### src/rtl/vga_cursor_overlay.sv
// vga_cursor_overlay: rebuilds beam position from the sync pulses and
// composites a 16x16 2-bpp cursor, one registered cycle behind the input.
module vga_cursor_overlay #(
  parameter int H_LINE          = 640,
  parameter int H_BACK_PORCH    = 48,
  parameter int V_LINE          = 480,
  parameter int V_BACK_PORCH    = 33,
  parameter bit SYNC_ACTIVE_LOW = 1'b1,
  parameter int CURSOR_SIZE     = 16
) (
  input  logic        pxclk,
  input  logic        rst_n,
  input  logic [3:0]  r_in,
  input  logic [3:0]  g_in,
  input  logic [3:0]  b_in,
  input  logic        hsync_in,
  input  logic        vsync_in,
  input  logic        cfg_we,
  input  logic [4:0]  cfg_addr,
  input  logic [31:0] cfg_wdata,
  output logic [3:0]  r,
  output logic [3:0]  g,
  output logic [3:0]  b,
  output logic        hsync,
  output logic        vsync,
  output logic        frame_locked
);

  localparam logic        LOW = SYNC_ACTIVE_LOW;
  localparam logic [11:0] HBP = 12'(H_BACK_PORCH);
  localparam logic [11:0] HLN = 12'(H_LINE);
  localparam logic [11:0] VBP = 12'(V_BACK_PORCH);
  localparam logic [11:0] VLN = 12'(V_LINE);
  localparam logic [11:0] CSZ = 12'(CURSOR_SIZE);

  logic        r_hs_d;
  logic        r_vs_d;
  logic [10:0] r_col;
  logic [10:0] r_row;
  logic        r_lock;
  logic        r_en;
  logic [31:0] r_bmp [16];
  logic [11:0] r_c0;
  logic [11:0] r_c1;
  logic [10:0] r_sx;
  logic [10:0] r_sy;
  logic [10:0] r_cx;
  logic [10:0] r_cy;
  logic [11:0] r_rgb;
  logic        r_hso;
  logic        r_vso;

  logic        w_hs;
  logic        w_vs;
  logic        w_hte;
  logic        w_vte;
  logic [10:0] w_col;
  logic [10:0] w_row;
  logic [11:0] w_x;
  logic [11:0] w_y;
  logic        w_vis;
  logic        w_hit;
  logic [3:0]  w_dx;
  logic [3:0]  w_dy;
  logic [31:0] w_line;
  logic [1:0]  w_code;
  logic [11:0] w_in;
  logic [11:0] w_rgb;

  assign w_hs  = hsync_in ^ LOW;
  assign w_vs  = vsync_in ^ LOW;
  assign w_hte = r_hs_d & ~w_hs;
  assign w_vte = r_vs_d & ~w_vs;

  // Counters describe the pixel on the inputs this cycle.
  always_comb begin
    w_col = r_col;
    if (w_hte)
      w_col = '0;
    else if (r_col != 11'h7FF)
      w_col = r_col + 11'd1;
  end

  always_comb begin
    w_row = r_row;
    if (w_vte)
      w_row = '0;
    else if (w_hte && r_row != 11'h7FF)
      w_row = r_row + 11'd1;
  end

  assign w_x = {1'b0, w_col} - HBP;
  assign w_y = {1'b0, w_row} - VBP;

  assign w_vis = ({1'b0, w_col} >= HBP) && (w_x < HLN) &&
                 ({1'b0, w_row} >= VBP) && (w_y < VLN);

  assign w_hit = r_en && r_lock && w_vis &&
                 (w_x >= {1'b0, r_cx}) &&
                 (w_x < {1'b0, r_cx} + CSZ) &&
                 (w_y >= {1'b0, r_cy}) &&
                 (w_y < {1'b0, r_cy} + CSZ);

  assign w_dx   = w_x[3:0] - r_cx[3:0];
  assign w_dy   = w_y[3:0] - r_cy[3:0];
  assign w_line = r_bmp[w_dy];
  assign w_code = w_hit ? w_line[{w_dx, 1'b0} +: 2] : 2'd0;
  assign w_in   = {r_in, g_in, b_in};

  always_comb begin
    w_rgb = w_in;
    unique case (w_code)
      2'd1:    w_rgb = r_c0;
      2'd2:    w_rgb = r_c1;
      2'd3:    w_rgb = ~w_in;
      default: w_rgb = w_in;
    endcase
  end

  always_ff @(posedge pxclk) begin
    if (!rst_n) begin
      r_hs_d <= 1'b0;
      r_vs_d <= 1'b0;
      r_col  <= '0;
      r_row  <= '0;
      r_lock <= 1'b0;
      r_cx   <= '0;
      r_cy   <= '0;
    end else begin
      r_hs_d <= w_hs;
      r_vs_d <= w_vs;
      r_col  <= w_col;
      r_row  <= w_row;
      if (w_vte) begin
        r_lock <= 1'b1;
        r_cx   <= r_sx;
        r_cy   <= r_sy;
      end
    end
  end

  always_ff @(posedge pxclk) begin
    if (!rst_n) begin
      for (int i = 0; i < 16; i++)
        r_bmp[i] <= '0;
      r_c0 <= '0;
      r_c1 <= '0;
      r_sx <= '0;
      r_sy <= '0;
      r_en <= 1'b0;
    end else if (cfg_we) begin
      unique case (1'b1)
        !cfg_addr[4]: r_bmp[cfg_addr[3:0]] <= cfg_wdata;
        cfg_addr == 5'd16: begin
          r_sx <= cfg_wdata[10:0];
          r_sy <= cfg_wdata[26:16];
        end
        cfg_addr == 5'd17: begin
          r_c0 <= cfg_wdata[11:0];
          r_c1 <= cfg_wdata[27:16];
        end
        cfg_addr == 5'd18: r_en <= cfg_wdata[0];
        default: ;
      endcase
    end
  end

  always_ff @(posedge pxclk) begin
    if (!rst_n) begin
      r_rgb <= '0;
      r_hso <= LOW;
      r_vso <= LOW;
    end else begin
      r_rgb <= w_rgb;
      r_hso <= hsync_in;
      r_vso <= vsync_in;
    end
  end

  assign r            = r_rgb[11:8];
  assign g            = r_rgb[7:4];
  assign b            = r_rgb[3:0];
  assign hsync        = r_hso;
  assign vsync        = r_vso;
  assign frame_locked = r_lock;

endmodule

### config.mk
export PLATFORM = ihp-sg13g2
export DESIGN_NAME = vga_cursor_overlay
export DESIGN_NICKNAME = d
export VERILOG_FILES = /design/src/rtl/vga_cursor_overlay.sv
export SDC_FILE = /design/constraint.sdc
export NUM_CORES = 1
export LEC_CHECK = 0
export BUFFER_PORTS_ARGS = -buffer_cell sg13g2_buf_2
export CAP_MARGIN = 20
export CORE_ASPECT_RATIO = 1.1
export CORE_MARGIN = 24
export CORE_UTILIZATION = 50
export CTS_BUF_LIST = sg13g2_buf_8
export CTS_CLUSTER_SIZE = 8
export DETAILED_ROUTE_END_ITERATION = 6
export PLACE_DENSITY = 0.69
export SYNTH_ARGS = -nofsm -noshare
export SYNTH_HDL_FRONTEND = slang
export SYNTH_SLANG_ARGS = --single-unit
### constraint.sdc
create_clock -name pxclk -period 4.2 [get_ports pxclk]
set_input_delay 0.42 -clock pxclk [delete_from_list [all_inputs] [get_ports pxclk]]
set_output_delay 0.42 -clock pxclk [all_outputs]
set_load 0.02 [all_outputs]
==> results of run 1 <==
==> flip-flops by register name, summed over array words and instances (netlist names), 11 cells and up <==
name	flops
r_bmp	512
r_c0	12
r_c1	12
r_rgb	12
r_col	11
r_cx	11
r_cy	11
r_row	11
r_sx	11
r_sy	11
==> logic make-up after synthesis <==
kind of cell	after synthesis	share of synthesized area (%)
AND/OR/NAND/NOR	1867	23.77
AO/OA/AOI/OAI	1002	14.74
flip-flops	620	46.93
buffers and inverters	565	7.777
multiplexers	150	5.871
XOR/XNOR	40	0.8972
other	1	0.01121
==> power by group <==
part	internal [uW]	switching (uW)	total, uW
Sequential	8040	19.1	8060
Combinational	263	545	809
Clock	1720	1530	3250
==> final timing paths <==
kind | from | end | slack [ns] | depth (start not counted)
setup / recovery | r_row[3] | r_rgb[8] | 0.25 | 22
hold / removal | cfg_wdata[14] | r_bmp[10][14] | 0.20 | 3
setup reg to reg | r_row[3] | r_rgb[8] | 0.25 | 22
hold reg to reg | r_bmp[15][21] | r_bmp[15][21] | 0.29 | 2
==> cell usage after synthesis, types with 29 or more instances <==
library cell and count:
mux2_1 96, nand2_1 1198, nor4_1 34, buf_8 29, nand2b_1 42, a22oi_1 30
buf_4 47, buf_2 63, buf_1 383, dfrbpq_1 620, mux4_1 54, o21ai_1 696
xnor2_1 29, inv_1 40, nor3_1 38, and2_1 54, nand4_1 103, a21oi_1 191
and4_1 39, a21o_1 36, a221oi_1 46, nand3b_1 31, nor2_1 98, nand3_1 153
and3_1 30
==> cell type report <==
cell class                 count  area share, %
multi-input combinational   3059          40.79
tie                          620          6.253
clock buffer                  98          3.212
clock inverter                 1       0.007564
timing repair buffer         661          7.221
sequential                   620          42.21
inverter                      41         0.3127
==> through the flow <==
step	total power [uW]	instance area, sq um	setup WS [ns]
6_report	12120	71960	0.2487
5_1_grt	12400	71960	-0.002141
4_1_cts	12100	71800	0.01022
3_5_place_dp	8928	69490	0.009817
3_3_place_gp	8922	69490	0.1375
2_1_floorplan	8674	69210	1.170
==> worst max-delay path, cell delays in order (launching register included) <==
cell      delay, ns
dfrbpq_1       0.25
nand4_1        0.13
buf_1          0.14
or2_1          0.19
a221oi_1       0.17
buf_2          0.15
and2_1         0.15
a21o_2         0.18
nand3_1        0.13
buf_2          0.17
buf_2          0.16
buf_1          0.16
and3_1         0.12
o21ai_1        0.12
nand4_1        0.18
a221oi_1       0.30
or4_1          0.17
nand4_1        0.28
buf_1          0.16
and2_1         0.13
buf_4          0.13
mux2_1         0.14
nand4_1        0.11
==> cells in the final DEF, fill, tap and decap left out, types with 32 or more instances in the layout <==
| cell | instances |
|---|---|
| dfrbpq_1 | 620 |
| nor2_1 | 95 |
| a21oi_1 | 189 |
| mux2_1 | 96 |
| mux4_1 | 54 |
| tiehi | 620 |
| nand2b_1 | 42 |
| a221oi_1 | 46 |
| buf_8 | 106 |
| and4_1 | 39 |
| nor4_1 | 32 |
| nand4_1 | 103 |
| and2_1 | 54 |
| nor3_1 | 38 |
| a21o_1 | 35 |
| buf_2 | 104 |
| buf_1 | 538 |
| o21ai_1 | 696 |
| inv_1 | 41 |
| nand2_1 | 1198 |
| nand3_1 | 153 |
==> layer usage <==
metal / vias up / routed length [microns]
Metal1: 16076 / -
Metal2: 14888 / 76730
Metal3: 1270 / 66050
Metal4: 34 / 11480
Metal5: - / 323
==> what timing repair did <==
item                       CTS  global route
pin swaps                    1             8
gates resized for setup      0            12
setup buffers                0            13
setup endpoints to repair    1            12
hold buffers                 0             0
==> impl_metrics.env, run 1 <==
export IMPL_final_cells=5100
export IMPL_max_freq_ghz=0.2531
export IMPL_final_layout_size_suffix_gt1_share_pct=4.824
export IMPL_required_ns=4.45
export IMPL_maxCapViolCount=0
export IMPL_clock_sinks=620
export IMPL_n_fill_cell=7196
export IMPL_cts_buffers=95
export IMPL_diodes=0
export IMPL_firstDrtPassIters=5
export IMPL_drt_iter0_drc=2152
export IMPL_hold_ws_ns=0.2039
export IMPL_drv_fanout=1
export IMPL_violations="max-fanout violations"
export IMPL_dpl_hpwl_microns=121900
export IMPL_wl_microns=154600
export IMPL_max_slew_margin_pct=64.95
export IMPL_coreArea_sq_mm=0.1283
export IMPL_syn_avg_cell_area_sq_um=15.25
export IMPL_worst_setup_path_start_kind="flop"
export IMPL_powerDensity_mw_per_mm2=168.4
export IMPL_synth_top_area_share_pct=46.93
export IMPL_gr_max_usage_layer="Metal2"
export IMPL_cp_max_fo=8
export IMPL_detail_route_wl_per_cell_microns=30.31
export IMPL_grtUsageTotal_pct=11.72
export IMPL_num_io_pins=69
export IMPL_die_h_microns=425.3
export IMPL_io_buffer_count=68
export IMPL_finalHoldViolCount=0
export IMPL_crit_type="flop to flop"
export IMPL_n_tap_cell=0
export IMPL_drcViolationCount=0
export IMPL_worst_slew_pin_slew_ns=0.8789
export IMPL_syn2layout_area_growth_pct=11.19
export IMPL_syn_inst=4245
export IMPL_drv_slew=0
export IMPL_cellLeakagePower_uw=3.778
export IMPL_cts_tree="built"
export IMPL_clk_pin_slew_worst_paths_ns=0.04
export IMPL_multi_input_area_sq_mm=0.02935
export IMPL_status="finished, violations left"
export IMPL_peakVddDrop_mv=5.312
export IMPL_grtUsagemetal2_pct=28.86
export IMPL_die_area_sq_mm=0.1663
export IMPL_htree_levels=4
export IMPL_rows=99
export IMPL_grt_max_degree=17
export IMPL_antenna_found_initial=1
export IMPL_yosys_warnings=1
export IMPL_die_width_microns=391.0
export IMPL_dp_cells=4988
export IMPL_grt_pass1_vias=30811
export IMPL_use_metal3_pct=18.17
export IMPL_grt_pass1_wl_microns=228700
export IMPL_synth_area_top_cells="dfrbpq_1, nand2_1, o21ai_1"
export IMPL_skew_ns=0.01127
export IMPL_start_util_pct=50.46
export IMPL_vias=32268
export IMPL_yosysSeqAreaShare_pct=46.93
export IMPL_ys_ff_latch=620
export IMPL_grtUsagemetal4_pct=0.9556
export IMPL_clk_latency_ns=0.39
export IMPL_via_per_inst=6.327
export IMPL_syn_cell_area_sq_mm=0.06472
export IMPL_root_buffer="buf_8"
export IMPL_yosysUniqueCellTypes=38
export IMPL_setup_violations=0
export IMPL_post_route_util_pct=56.11
export IMPL_period_needed_ns=3.951
export IMPL_period_share_pct=94.08
export IMPL_worstHoldPathType="primary input to flop"
export IMPL_finalSetupTns_ns=0
export IMPL_arrival_ns=4.20
export IMPL_fin_nets=5152
export IMPL_ant_nets=0
export IMPL_clk_path_buf_depth=3
export IMPL_final_seq_area_sq_mm=0.03037
export IMPL_place_gp_congestion=0.5389
export IMPL_yosys_area_top_type="dfrbpq_1"
export IMPL_endpoint_kind="flop"
export IMPL_ys_flop_type="dfrbpq_1"
export IMPL_grt_ovfl_total=0
No activity file was read; power rests on OpenSTA's default activity.
==> run 2, diff against run 1 <==
==> constraint.sdc (replaced) <==
create_clock -name pxclk -period 4.77 [get_ports pxclk]
set_input_delay 0.477 -clock pxclk [delete_from_list [all_inputs] [get_ports pxclk]]
set_output_delay 0.477 -clock pxclk [all_outputs]
set_load 0.02 [all_outputs]
==> run 2 against run 1 <==
The flow still finishes with violations (max-fanout violations). Non-clock buffer count decreased by 33. Global-route usage decreased by 0.21 points. Clock skew increased by 0.0027 ns. Clock power decreased by 13%. Sequential share of layout area increased by 0.28 points. Power decreased by 12%. Routed wire length decreased by 1.8%. Die area unchanged. Largest power group unchanged. Cell count decreased by 0.65%. First-iteration DRC count increased by 10%.
==> impl_metrics.env, run 2 (same netlist as run 1, synthesis figures left out) <==
export IMPL_grt_max_degree=17
export IMPL_hold_ws_ns=0.2714
export IMPL_status="finished, violations left"
export IMPL_fin_area_sq_mm=0.07149
export IMPL_worst_slew_pin_slew_ns=0.9801
export IMPL_endpoint_kind="flop"
export IMPL_max_slew_margin_pct=60.91
export IMPL_place_area_sq_mm=0.06911
export IMPL_use_metal3_pct=18.09
export IMPL_worstHoldStart="cfg_wdata[8]"
export IMPL_peakVddDrop_mv=4.506
export IMPL_grt_pass1_vias=30913
export IMPL_clock_sinks=620
export IMPL_syn2layout_area_growth_pct=10.47
export IMPL_num_io_pins=69
export IMPL_largest_register_ffs=512
export IMPL_worst_setup_path_start_kind="flop"
export IMPL_min_path_cells=3
export IMPL_final_layout_size_suffix_gt1_share_pct=4.302
export IMPL_cts_tree="built"
export IMPL_n_tap_cell=0
export IMPL_wl_microns=151800
export IMPL_gr_max_usage_layer="Metal2"
export IMPL_grtUsagemetal2_pct=28.15
export IMPL_fin_nets=5119
export IMPL_drv_slew=0
export IMPL_crit_type="flop to flop"
export IMPL_coreArea_sq_mm=0.1283
export IMPL_start_util_pct=50.46
export IMPL_finalHoldViolCount=0
export IMPL_violations="max-fanout violations"
export IMPL_n_fill_cell=7196
export IMPL_io_buffer_count=68
export IMPL_clk_pin_slew_worst_paths_ns=0.03
export IMPL_cellLeakagePower_uw=3.805
export IMPL_ctsHoldBuffers=0
export IMPL_reg2reg_to="r_rgb[7]"
export IMPL_post_route_util_pct=55.74
export IMPL_root_buffer="buf_8"
export IMPL_worstHoldPathType="primary input to flop"
export IMPL_clk_path_buf_depth=3
export IMPL_drt_iter0_drc=2375
export IMPL_arrival_ns=4.63
export IMPL_rsz0062_at_grt="false"
export IMPL_period_needed_ns=4.383
export IMPL_firstDrtPassIters=5
export IMPL_via_per_inst=6.329
export IMPL_dpl_hpwl_microns=119200
export IMPL_diodes=0
export IMPL_grtUsagemetal4_pct=0.7660
export IMPL_grt_ovfl_total=0
export IMPL_max_freq_ghz=0.2281
export IMPL_maxCapViolCount=0
export IMPL_period_share_pct=91.89
export IMPL_final_common_cell="nand2_1"
export IMPL_clk_latency_ns=0.39
export IMPL_ant_nets=0
export IMPL_cp_max_fo=8
export IMPL_cts_buffers=95
export IMPL_r2r_slack_ns=0.39
export IMPL_skew_ns=0.01393
export IMPL_detail_route_wl_per_cell_microns=29.95
export IMPL_place_gp_congestion=0.5523
export IMPL_rr_startpoint="r_row[5]"
export IMPL_hold_end="r_bmp[1][8]"
export IMPL_die_width_microns=391.0
export IMPL_htree_levels=4
export IMPL_setup_violations=0
export IMPL_regMostFlops="r_bmp"
export IMPL_antenna_found_initial=3
export IMPL_die_area_sq_mm=0.1663
export IMPL_vias=32069
export IMPL_reg2regPathDepth=22
export IMPL_powerDensity_mw_per_mm2=148.7
export IMPL_grt_pass1_wl_microns=225000
export IMPL_grtUsageTotal_pct=11.51
export IMPL_required_ns=5.02
export IMPL_drv_fanout=1
export IMPL_total_power_uw=10630
export IMPL_layout_common_cells="nand2_1, o21ai_1, dfrbpq_1, tiehi, buf_1"
export IMPL_finalSetupTns_ns=0
export IMPL_rows=99
export IMPL_die_h_microns=425.3
export IMPL_drcViolationCount=0
[run 2: cell count changes in the layout (fill, tap and decap cells not counted), moves of 2 or more]
cell / previous run / this run
buf_8: 106 / 98
inv_2: 1 / 3
nor4_2: 3 / 1
buf_1: 538 / 527
nor4_1: 32 / 34
buf_4: 11 / 5
buf_2: 104 / 95
nor2_1: 95 / 98
nor2_2: 3 / 0
[run 2: critical path: stages (launching register included)]
cell      delay (ns)
dfrbpq_1        0.24
nand4_1         0.19
buf_1           0.13
or2_1           0.17
a221oi_1        0.33
xnor2_1         0.27
buf_1           0.23
nand3_1         0.26
buf_1           0.25
buf_1           0.19
buf_1           0.19
nand3_1         0.08
a21o_1          0.11
and4_1          0.21
a221oi_1        0.10
nor2_1          0.16
nand4_1         0.35
buf_1           0.16
and2_1          0.15
buf_1           0.19
buf_1           0.12
nand4_1         0.05
nand4_1         0.11
[run 2: power breakdown]
part | switching (uW) | internal (uW)
registers | 17.2 | 7080
logic | 472 | 222
clock network | 1340 | 1500
total | 1830 | 8800
[run 2: layer usage]
layer   part of all wire, %  routed length (microns)
Metal2                   49                    74970
Metal5                 0.17                      259
Metal4                  7.0                    10650
Metal3                   43                    65860
[run 2: worst max path at each step]
stage | from | end | slack (ns) | cells after the start
after floorplan | hsync_in | r_rgb[4] | 1.68 | 25
after global placement | hsync_in | r_rgb[8] | 0.21 | 19
after detailed placement | hsync_in | r_rgb[10] | 0.1 | 22
after CTS | r_row[6] | r_rgb[10] | 0.14 | 20
after global routing | r_row[8] | r_rgb[5] | 0.12 | 23
final | r_row[5] | r_rgb[7] | 0.39 | 22
[run 2: cell type report]
class / count / area (sq um) / area share, %
tie: 620 / 4500 / 6.294
multi-input combinational: 3059 / 29310 / 41.00
clock inverter: 2 / 14.52 / 0.02030
sequential: 620 / 30370 / 42.48
timing repair buffer: 628 / 4783 / 6.690
inverter: 41 / 225.0 / 0.3147
clock buffer: 97 / 2288 / 3.200
[run 2: per-stage QoR]
step	instances	setup WS [ns]
2_1_floorplan	4864	1.683
3_3_place_gp	4959	0.2114
3_5_place_dp	4959	0.09575
4_1_cts	5058	0.1423
5_1_grt	5067	0.1171
6_report	5067	0.3868
[run 2: repair_timing]
item,CTS,global route
setup buffers,0,9
resized for setup,0,1
endpoints found under the setup margin,0,12
==> run 3, diff against run 2 <==
--- a/config.mk
+++ b/config.mk
@@ -5,6 +5,7 @@
 export SDC_FILE = /design/constraint.sdc
 export NUM_CORES = 1
 export LEC_CHECK = 0
+export ABC_AREA = 1
 export BUFFER_PORTS_ARGS = -buffer_cell sg13g2_buf_2
 export CAP_MARGIN = 20
 export CORE_ASPECT_RATIO = 1.1
==> run 3 against run 2 <==
The run still ends with max-fanout violations unresolved. Via count down 14%. Synthesized area down 12%. Cell area down 9.7%. Clock-buffer cell count unchanged. Largest power group unchanged. Combinational power up 38%. Clock power about the same. Global-route usage up 0.23 points. First-iteration DRC count down 31%. Core utilization up 1.4 points. Largest cell class unchanged. Critical path type unchanged. Critical path depth up 8. Synthesized cell count down 12%.
==> impl_metrics.env, run 3 <==
export IMPL_cts_buffers=95
export IMPL_worst_slew_pin_slew_ns=0.5238
export IMPL_grtUsageTotal_pct=11.74
export IMPL_r2r_slack_ns=0.78
export IMPL_clk_latency_ns=0.40
export IMPL_violations="max-fanout violations"
export IMPL_dp_cells=4509
export IMPL_vias=27421
export IMPL_layout_common_cells="nand2_1, o21ai_1, dfrbpq_1, tiehi, buf_1"
export IMPL_reg2reg_to="r_rgb[1]"
export IMPL_firstDrtPassIters=5
export IMPL_setup_violations=0
export IMPL_grt_max_degree=17
export IMPL_p_int_uw=8843
export IMPL_drcViolationCount=0
export IMPL_coreArea_sq_mm=0.1131
export IMPL_powerDensity_mw_per_mm2=169.0
export IMPL_synth_common_cells="nand2_1, o21ai_1, dfrbpq_1"
export IMPL_yosys_warnings=1
export IMPL_syn_inst=3725
export IMPL_drt_iter0_drc=1640
export IMPL_yosys_area_top_type="dfrbpq_1"
export IMPL_cts_resized=0
export IMPL_clk_path_buf_depth=3
export IMPL_skew_ns=0.03189
export IMPL_pre_cts_ws_ns=0.4659
export IMPL_detail_route_wl_per_cell_microns=29.30
export IMPL_cts_tree="built"
export IMPL_grt_pass1_wl_microns=200100
export IMPL_final_layout_size_suffix_gt1_share_pct=5.296
export IMPL_io_buffer_count=68
export IMPL_fin_nets=4660
export IMPL_regMostFlops="r_bmp"
export IMPL_reg2regPathDepth=30
export IMPL_crit_type="flop to flop"
export IMPL_critical_path_max_stage_delay_ns=0.28
export IMPL_hold_ws_ns=0.2410
export IMPL_num_io_pins=69
export IMPL_synth_most_common_cell="nand2_1"
export IMPL_root_buffer="buf_8"
export IMPL_rows=93
export IMPL_dpl_hpwl_microns=103800
export IMPL_status="finished, violations left"
export IMPL_period_share_pct=83.60
export IMPL_drv_fanout=1
export IMPL_arrival_ns=4.26
export IMPL_required_ns=5.04
export IMPL_synth_top_area_share_pct=53.30
export IMPL_clk_pin_slew_worst_paths_ns=0.03
export IMPL_yosysSeqAreaShare_pct=53.30
export IMPL_via_per_inst=5.952
export IMPL_endpoint_kind="flop"
export IMPL_diodes=0
export IMPL_largest_register_ffs=512
export IMPL_ctsHoldBuffers=0
export IMPL_clock_sinks=620
export IMPL_crit_end="r_rgb[1]"
export IMPL_syn2layout_area_growth_pct=13.32
export IMPL_period_needed_ns=3.988
export IMPL_ys_ff_latch=620
export IMPL_syn_cell_area_sq_mm=0.05699
export IMPL_swShare_pct=18.95
export IMPL_finalHoldViolCount=0
export IMPL_clkPwrFrac_pct=26.1
export IMPL_slowest_stage="nor2_1"
export IMPL_maxCapViolCount=0
export IMPL_grt_ovfl_total=0
export IMPL_start_util_pct=50.41
export IMPL_setup_slack_ns=0.7824
export IMPL_cellLeakagePower_uw=3.258
export IMPL_peakVddDrop_mv=3.695
export IMPL_p_switching_uw=2068
export IMPL_rr_startpoint="r_row[6]"
export IMPL_ys_flop_type="dfrbpq_1"
export IMPL_crit_path_start="r_row[6]"
export IMPL_rsz0062_at_grt="false"
export IMPL_die_area_sq_mm=0.1487
export IMPL_drv_slew=0
export IMPL_yosysUniqueCellTypes=34
export IMPL_worstHoldPathType="primary input to flop"
export IMPL_place_gp_congestion=0.4969
export IMPL_max_freq_ghz=0.2508
export IMPL_pwr_share_comb_pct=8.8
export IMPL_wl_microns=135000
export IMPL_n_tap_cell=0
export IMPL_max_slew_margin_pct=79.11
export IMPL_die_h_microns=402.1
export IMPL_finalSetupTns_ns=0
export IMPL_die_width_microns=369.9
export IMPL_htree_levels=4
export IMPL_synth_area_top_cells="dfrbpq_1, nand2_1, o21ai_1"
export IMPL_worst_setup_path_start_kind="flop"
export IMPL_cts_setup_buffers=0
export IMPL_antenna_found_initial=0
export IMPL_ant_nets=0
export IMPL_grt_pass1_vias=26926
export IMPL_final_cells=4607
export IMPL_cp_max_fo=8
export IMPL_syn_avg_cell_area_sq_um=15.30
export IMPL_power_frac_seq_pct=65.2
export IMPL_final_common_cell="nand2_1"
## run 3: cell count changes in the layout (fill, tap and decap cells not counted), moves of 39 or more
cell      change
nand2_1     -346
nor2b_1     +176
a21oi_1     +168
buf_1       -127
inv_1       +111
nand4_1      -99
nand3_1      +72
mux2_1       -54
mux4_1       -54
o21ai_1      -54
and2_1       -50
a221oi_1     -46
nand2b_1     +40
and4_1       -39
## run 3: worst min path at each step
stage	slack (ns)	to	cells past startpoint	startpoint
floorplan	0.27	r_bmp[0][22]	2	r_bmp[0][22]
finish	0.24	r_vs_d	2	vsync_in
detailed placement	0.28	r_bmp[3][28]	2	r_bmp[3][28]
CTS	0.19	r_vs_d	2	vsync_in
global placement	0.28	r_bmp[15][0]	2	r_bmp[15][0]
global route	0.14	hsync	3	hsync_in
## run 3: kinds of logic (layout without fill, tap and decap cells)
logic type,after synthesis,count (layout),share of synthesized area (%)
flip-flops,620,620,53.30
multiplexers,42,42,1.337
XOR/XNOR,26,26,0.6623
AO/OA/AOI/OAI,1021,1021,16.36
other,1,620,0.01274
buffers and inverters,477,740,6.654
AND/OR/NAND/NOR,1538,1538,21.67
## run 3: worst max-delay path: cells and delay by family, from the launching register on
| kind | cells | cell delay (ns) |
|---|---|---|
| compound gates | 1 | 0.11 |
| buf+inv | 7 | 1.40 |
| flops | 1 | 0.19 |
| simple gates | 22 | 2.17 |
## run 3: stage by stage
| step | power [uW] | area (sq um) | util (%) |
|---|---|---|---|
| floorplan | 7805 | 61480 | - |
| global placement | 8112 | 62280 | 55.09 |
| detailed placement | 8117 | 62280 | 55.09 |
| CTS | 10890 | 64580 | 57.12 |
| global route | 11190 | 64580 | 57.12 |
| finish | 10910 | 64580 | 57.12 |
## run 3: power by group through the flow
stage,registers (uW),logic [uW],clock network (uW)
2_1_floorplan,7180,623,0
6_report,7110,957,2840
3_3_place_gp,7180,927,0
3_5_place_dp,7190,931,0
4_1_cts,7110,936,2840
5_1_grt,7110,1050,3030
## run 3: metal layers
metal	vias to the layer above	global-route usage, %	wire, microns
Metal1	13913	-	-
Metal2	12553	28.41	66880
Metal3	932	19.00	60200
Metal4	23	0.5476	7726
Metal5	-	0	153
## run 3: layout make-up
cell class	count	area, sq um
multi-input combinational	2627	22810
clock buffer	97	2288
clock inverter	1	10.89
inverter	158	880.0
timing repair buffer	484	3710
sequential	620	30370
tie	620	4500
fill	6374	48480
